**src/rtl/rvfi_dmem_pkg.sv**
```systemverilog
// rtl/rvfi_dmem_pkg.sv - shared types and address helpers for the RVFI data-memory responder.
package rvfi_dmem_pkg;

   typedef enum logic [1:0] {
      IDLE,
      WAIT,
      RESP
   } state_t;

   // BYTES = XLEN/8
   function automatic int bytes_of(input int xlen);
      return xlen / 8;
   endfunction

   // IDX_W = log2(DEPTH)
   function automatic int idx_w_of(input int depth);
      return (depth > 1) ? $clog2(depth) : 1;
   endfunction

   // Drops byte-offset bits and everything above the word index, so addresses alias modulo DEPTH words.
   function automatic logic [63:0] word_index(input logic [63:0] addr, input int xlen, input int depth);
      return (addr >> $clog2(xlen / 8)) & ((64'd1 << idx_w_of(depth)) - 64'd1);
   endfunction

endpackage

```
**src/rtl/rvfi_dmem_ram.sv**
```systemverilog
// rtl/rvfi_dmem_ram.sv - byte-strobed shadow RAM with per-byte written flags and read-before-write port.
module rvfi_dmem_ram
   import rvfi_dmem_pkg::*;
#(
   parameter int         XLEN      = 32,
   parameter int         DEPTH     = 64,
   parameter logic [7:0] INIT_BYTE = 8'h00
) (
   input  logic                        clk,
   input  logic                        resetn,
   input  logic [idx_w_of(DEPTH)-1:0]  idx,
   input  logic                        we,
   input  logic [bytes_of(XLEN)-1:0]   wstrb,
   input  logic [XLEN-1:0]             wdata,
   output logic [XLEN-1:0]             rdata
);

   localparam int NB = bytes_of(XLEN);

   logic [XLEN-1:0] mem     [DEPTH];
   logic [NB-1:0]   written [DEPTH];

   // Never-written bytes read as INIT_BYTE regardless of the underlying storage.
   always_comb begin
      rdata = '0;
      for (int b = 0; b < NB; b++) begin
         rdata[8*b +: 8] = written[idx][b] ? mem[idx][8*b +: 8] : INIT_BYTE;
      end
   end

   always_ff @(posedge clk) begin
      if (we) begin
         for (int b = 0; b < NB; b++) begin
            if (wstrb[b]) mem[idx][8*b +: 8] <= wdata[8*b +: 8];
         end
      end
   end

   always_ff @(posedge clk) begin
      if (!resetn) begin
         for (int i = 0; i < DEPTH; i++) written[i] <= '0;
      end else if (we) begin
         for (int b = 0; b < NB; b++) begin
            if (wstrb[b]) written[idx][b] <= 1'b1;
         end
      end
   end

endmodule

```
**src/rtl/rvfi_dmem_responder.sv**
```systemverilog
// rtl/rvfi_dmem_responder.sv - data-memory slave with programmable latency, stall and backpressure.
// Optional range check / rsp_err output enabled by RISCV_FORMAL_DMEM_ERR_EN.
module rvfi_dmem_responder
   import rvfi_dmem_pkg::*;
#(
   parameter int         XLEN      = 32,
   parameter int         DEPTH     = 64,
   parameter int         LATENCY   = 2,
   parameter logic [7:0] INIT_BYTE = 8'h00
`ifdef RISCV_FORMAL_DMEM_ERR_EN
   , parameter longint unsigned LIMIT = DEPTH * XLEN / 8
`endif
) (
   input  logic                      clk,
   input  logic                      resetn,
   input  logic                      req_valid,
   output logic                      req_ready,
   input  logic [XLEN-1:0]           req_addr,
   input  logic [bytes_of(XLEN)-1:0] req_wstrb,
   input  logic [XLEN-1:0]           req_wdata,
   input  logic                      stall,
   output logic                      rsp_valid,
   input  logic                      rsp_ready,
   output logic [XLEN-1:0]           rsp_rdata,
`ifdef RISCV_FORMAL_DMEM_ERR_EN
   output logic                      rsp_err,
`endif
   output logic                      busy
);

   localparam int IW    = idx_w_of(DEPTH);
   localparam int CNT_W = $clog2(LATENCY + 1);

   state_t             state, state_nx;
   logic [CNT_W-1:0]   cnt, cnt_nx;
   logic [IW-1:0]      idx;
   logic [XLEN-1:0]    ram_rdata;
   logic               wr_en;
   logic               accept;
   logic               in_range;

   assign idx  = IW'(word_index(64'(req_addr), XLEN, DEPTH));
   assign busy = (state != IDLE);

`ifdef RISCV_FORMAL_DMEM_ERR_EN
   assign in_range = (64'(req_addr) < 64'(LIMIT));
`else
   assign in_range = 1'b1;
`endif

   rvfi_dmem_ram #(
      .XLEN      (XLEN),
      .DEPTH     (DEPTH),
      .INIT_BYTE (INIT_BYTE)
   ) u_ram (
      .clk    (clk),
      .resetn (resetn),
      .idx    (idx),
      .we     (wr_en),
      .wstrb  (req_wstrb),
      .wdata  (req_wdata),
      .rdata  (ram_rdata)
   );

   always_comb begin
      state_nx  = state;
      cnt_nx    = cnt;
      req_ready = 1'b0;
      rsp_valid = 1'b0;
      wr_en     = 1'b0;
      accept    = 1'b0;
      case (state)
         IDLE: begin
            req_ready = 1'b1;
            if (req_valid) begin
               accept   = 1'b1;
               wr_en    = in_range;
               cnt_nx   = CNT_W'(LATENCY - 1);
               state_nx = (LATENCY == 1) ? RESP : WAIT;
            end
         end
         WAIT: begin
            if (!stall) begin
               cnt_nx = cnt - CNT_W'(1);
               if (cnt == CNT_W'(1)) state_nx = RESP;
            end
         end
         RESP: begin
            rsp_valid = 1'b1;
            if (rsp_ready) state_nx = IDLE;
         end
         default: state_nx = IDLE;
      endcase
   end

   // Response data is captured at acceptance (pre-write contents) and held until the handshake.
   always_ff @(posedge clk) begin
      if (!resetn) begin
         state     <= IDLE;
         cnt       <= '0;
         rsp_rdata <= '0;
`ifdef RISCV_FORMAL_DMEM_ERR_EN
         rsp_err   <= 1'b0;
`endif
      end else begin
         state <= state_nx;
         cnt   <= cnt_nx;
         if (accept) begin
            rsp_rdata <= in_range ? ram_rdata : '0;
`ifdef RISCV_FORMAL_DMEM_ERR_EN
            rsp_err   <= !in_range;
`endif
         end
      end
   end

endmodule

```
**config.mk**
```make
export PLATFORM = ihp-sg13g2
export DESIGN_NAME = rvfi_dmem_responder
export DESIGN_NICKNAME = d
export VERILOG_FILES = /design/src/rtl/rvfi_dmem_pkg.sv /design/src/rtl/rvfi_dmem_ram.sv /design/src/rtl/rvfi_dmem_responder.sv
export SDC_FILE = /design/constraint.sdc
export NUM_CORES = 2
export LEC_CHECK = 0
export BUFFER_PORTS_ARGS = -buffer_cell sg13g2_buf_2
export CAP_MARGIN = 20
export CORE_MARGIN = 35
export CORE_UTILIZATION = 60
export DETAILED_ROUTE_END_ITERATION = 10
export GPL_ROUTABILITY_DRIVEN = 0
export GPL_TIMING_DRIVEN = 0
export HOLD_SLACK_MARGIN = 0.06
export PLACE_DENSITY = 0.87
export SYNTH_ARGS = -nofsm -noshare
export SYNTH_HDL_FRONTEND = slang
export SYNTH_HIERARCHICAL = 1
export SYNTH_SLANG_ARGS = --single-unit
```
**constraint.sdc**
```tcl
create_clock -name clk -period 3.67 [get_ports clk]
set_input_delay 0.367 -clock clk [delete_from_list [all_inputs] [get_ports clk]]
set_output_delay 0.367 -clock clk [all_outputs]
set_load 0.02 [all_outputs]
```
Yosys cells after proc, flatten, opt, wreduce, memory -nomap -nowiden
Memory sizes are Yosys's and may differ from the RTL's.
Index checks and enable logic that the tools add are counted.
Widths: inputs -> output; s select.
{ "classes": {"addsub": 1, "eq_ne": 7, "n_mux": 39, "reduce_logical": 6} }
{ "ops": {"columns": ["cell", "n"], "rows": [
  ["$mux 8", 4],
  ["$mux 1", 25],
  ["$mux 2", 5],
  ["$mux 4", 2],
  ["$ne 2x2->1 const B", 4],
  ["$mux 6", 1],
  ["$pmux 2 s3", 1],
  ["$eq 2x1->1 const B", 2],
  ["$pmux 2 s2", 1],
  ["$reduce_and 4->1", 1],
  ["$reduce_bool 2->1", 2],
  ["$reduce_or 4->1", 1],
  ["$reduce_and 3->1", 1],
  ["$eq 2x2->1 const B", 1],
  ["$logic_not 2->1", 1],
  ["$sub 2x1->2 const B", 1]
]} }
{ "word_totals": {"reg_bits": 36, "mem_bits_rw": 2304, "memories": 2} }
{ "memory_table": {"columns": ["memory", "words", "word_bits", "read_ports", "rd_ports_with_merged_regs", "write_ports", "line_no", "rtl"], "rows": [
  ["u_ram.mem", 64, 32, 1, 0, 1, "rvfi_dmem_ram.sv:20", "logic [XLEN-1:0] mem [DEPTH];"],
  ["u_ram.written", 64, 4, 1, 0, 64, "rvfi_dmem_ram.sv:21", "logic [NB-1:0] written [DEPTH];"]
]} }

Logic depth before layout (Yosys ltp)
{ "depth": {"ltp_word": 7, "mapped_depth": 14, "ltp_nobuf": 8} }

Modules after synthesis
The synthesis kept the hierarchy.
{ "modules_own_cells": {"columns": ["mod", "instances", "cells_per_inst", "area_each_um2", "seq_area_each_um2"], "rows": [
  ["rvfi_dmem_ram", 1, 8449, 202825.4, 112870.2],
  ["rvfi_dmem_responder", 1, 175, 3158.9, 1763.6]
]} }

Least setup slack after synthesis
No wires, ideal clock.
{ "synth_timing": {"path_kind": "input to register", "from": "in req_addr[4]", "to": "reg rsp_rdata[30]", "setup_ps": 126, "arrival_time_ps": 1518, "required_time_ps": 3544, "slack_ps": 2026, "path_stages": 12, "path_buffers": 5, "path_cell_list": "buf_16 -> buf_16 -> buf_16 -> buf_16 -> mux4_1 -> mux2_1 -> a221oi_1 -> and4_1 -> buf_8 -> a21oi_2 -> nand3_1 -> a21oi_1"} }
{ "synth_via": {"elab_chain_len": 2, "elab_cells_between_ends": 3, "cone_classes": "mux (1); memory (2)"} }
{ "synth_lines": {"columns": ["element", "line_no", "rtl"], "rows": [
  ["start: declaration", "rvfi_dmem_responder.sv:18", "input logic [XLEN-1:0] req_addr,"],
  ["$mem_v2 64x32 / $mem_v2 64x4 (equally long branches)", null, null],
  ["$mux 8 (*)", "rvfi_dmem_ram.sv:27", "rdata[8*b +: 8] = written[idx][b] ? mem[idx][8*b +: 8] : INIT_BYTE;"],
  ["via ram_rdata[30]", "rvfi_dmem_responder.sv:37", "logic [XLEN-1:0] ram_rdata;"],
  ["end signal: assignment", "rvfi_dmem_responder.sv:109", "rsp_rdata <= in_range ? ram_rdata : '0;"],
  ["end: declaration", "rvfi_dmem_responder.sv:24", "output logic [XLEN-1:0] rsp_rdata,"]
]} }
Mark *: on every way through the listed nets, which the timed path passes. The rest lies on a longest branch.
A chain may end at the register's enable or synchronous reset.

Final worst setup path
{ "layout_timing": {"from": "in req_addr[2]", "to": "reg rsp_rdata[29]"} }
The elaborated chain is that of the path after synthesis.

==> flow_metrics.tcl <==
set metrics [dict create \
    ys_warn_count 4 \
    synthToLayoutAreaGrowth_pct 21.4 \
    max_freq_mhz 234 \
    violations "DRC, fanout limit, setup timing" \
    grt_max_degree 17 \
    min_period_over_period 1.16 \
    grt_pass1_wl_mm 1170 \
    hold_violations 0 \
    clockBufferDepth 4 \
    drv_slew 0 \
    portBuffers 42 \
    drtIter0Drc 20510 \
    grtUsagemetal4 0.179 \
    cts.reportedPaths.clkPinSlew_ns 0.02 \
    cts_buffers 374 \
    worst_slew_pin_slew_ns 1.14 \
    fin_area_sq_mm 0.250 \
    arrival_ns 4.58 \
    ir_worst_vdd_mv 12.9 \
    nFillCells 12607 \
    synth_seq_area_share 0.557 \
    cts_tree "built" \
    hold_path_class "input port to register" \
    route.detailed.vias_per_inst 8.39 \
    io_pins 108 \
    yosys-top-cells-count "mux2_1 (2462), dfrbpq_1 (2340), o21ai_1 (547)" \
    p_leak_nw 7860 \
    clk_latency_ns 0.59 \
    grt_setup_unrepaired "false" \
    yosysUniqueCellTypes 38 \
    skew_ns 0.147 \
    cp_max_fo 8 \
    die_x_um 656 \
    initial_core_util 0.604 \
    ys_ff_latch 2340 \
    maxSlewHeadroom 0.547 \
    synth_top_area_frac 0.557 \
    final_util 0.733 \
    setup_viol 84 \
    crit_type "input port to register" \
    antenna_found_initial 25 \
    power_mw 67.2 \
    wl_mm 946 \
    clock_sinks 2340 \
    critPathLaunchType "input port" \
    setup_ws_ns -0.595 \
    p_per_area_mw_per_mm2 269 \
    grt_use_total 0.269 \
    route.detailed.wl_per_inst_um 76.1 \
    syn_inst 8624 \
    synth_most_common_cell "mux2_1" \
    top_usage_layer "Metal2" \
    fp.dieArea_sq_mm 0.430 \
    root_buffer "buf_16" \
    fin_setup_tns_ns -18.16 \
    grt_use_metal3 0.389 \
    drcViolationCount 2 \
    drv_fanout 18 \
    antenna_left 0 \
    die_h_um 656 \
    std_cell_rows 154 \
    status "finished with violations" \
    yosysTopAreaCell "dfrbpq_1" \
    final_nets 12406 \
    layout_min_cycle_time_ns 4.26 \
    dp_hpwl_mm 730 \
    layout-drive-gt1-share 0.113 \
    syn_avg_cell_area_sq_um 23.9 \
    firstDrtPassIters 11 \
    design.core.area_sq_mm 0.341 \
    htreeDepth 6 \
    overflow 0 \
    worst_setup_path_end_kind "register" \
    metal2_usage 0.452 \
    maxCapViolCount 0 \
    cp.required_ns 3.99 \
    synthesis.area_sq_mm 0.206 \
    postPlaceCellArea_sq_mm 0.231 \
    num_vias 104256 \
    tapCellCount 0 \
    synth_area_leaders "dfrbpq_1 (56%), mux2_1 (22%), buf_8 (3.2%)" \
    pre_cts_slack_ns -2.72 \
    yosys_most_used_dff "dfrbpq_1" \
    grt_pass1_vias 90695 \
]
## path summary, 6_finish.rpt
check | startpoint | to | slack (ns) | cells after the start
worst max-delay path | req_addr[2] | rsp_rdata[29] | -0.59 | 16
worst min-delay path | req_wdata[13] | u_ram/mem[29][13] | 0.25 | 3
worst max register to register | state[1] | u_ram/mem[26][15] | 0.50 | 15
worst min register to register | rsp_rdata[2] | rsp_rdata[2] | 0.31 | 2
## state kept, by name (all words and copies together), names as in the netlist
register       cells
state              2
u_ram/mem       2048
rsp_rdata         32
cnt                2
u_ram/written    256
## cell families after synthesis
kind of cell | Yosys count | share of synthesized area
flip-flops | 2340 | 0.557
other | 2 | 0.0000705
buffers and inverters | 1226 | 0.0825
AND/OR/NAND/NOR | 1032 | 0.0447
AO/OA/AOI/OAI | 1417 | 0.0726
multiplexers | 2607 | 0.244
## cell usage in the layout, fill, tap and decap left out, types with 7 or more instances in the layout
cell,count
nor2_1,258
nand3b_1,17
a21oi_2,17
dfrbpq_1,2340
buf_1,1060
antennanp,64
buf_2,208
buf_16,441
nand3_1,109
nor2_2,58
a221oi_1,189
dlygate4sd3_1,36
buf_8,315
inv_1,230
nand4_1,7
a21o_1,67
and2_1,77
a21oi_1,188
nand2_2,16
nor2b_1,28
and4_1,34
and3_1,15
mux2_1,2462
nor3_1,12
o21ai_1,547
nand2_1,144
buf_4,327
or2_1,31
mux4_1,145
tiehi,2340
nand2b_1,206
a22oi_1,409
## report_power, final
group	internal (mW)	switching, mW
Sequential	36.6	0.606
Combinational	1.93	3.73
Clock	15.9	8.41
Total	54.4	12.7
## cell type report
cell class	count	area, sq um	share of cell area
Sequential cell	2340	115000	0.459
Multi-Input combinational cell	5056	74400	0.297
Clock buffer	401	18200	0.0728
Tie cell	2340	17000	0.0679
Buffer	991	15700	0.0627
Timing Repair Buffer	995	8480	0.0339
Inverter	235	1310	0.00524
Antenna cell	64	348	0.00139
Clock inverter	1	10.9	0.0000435
## through the flow
stage                     hold WS (ns)  instances
after global placement           0.293      11004
after floorplan                  0.280      10962
after detailed placement         0.297      11923
after global routing            0.0677      12371
after CTS                       0.0654      12329
final                            0.254      12423
## what timing repair did
item                                    CTS  global route
gates resized for setup                 125             4
hold endpoints to repair                  6           121
endpoints found under the setup margin   89             4
setup buffers                             0             0
hold buffers                              6            30
pin swaps                                 1             0
## critical path: stages
cell	delay, ns
buf_16	0.07
buf_16	0.08
buf_1	0.28
inv_2	0.19
buf_8	0.14
buf_1	0.49
buf_8	0.23
buf_1	0.59
buf_4	0.35
buf_1	0.64
nor2_1	0.22
o21ai_1	0.18
and4_1	0.26
a21oi_2	0.24
nand3_1	0.09
a21oi_1	0.07
## routing by layer
layer	wire length (um)	part of all wire
Metal5	95800	0.10
Metal2	283000	0.30
Metal3	349000	0.37
Metal4	218000	0.23
No activity file was read; power rests on OpenSTA's default activity.
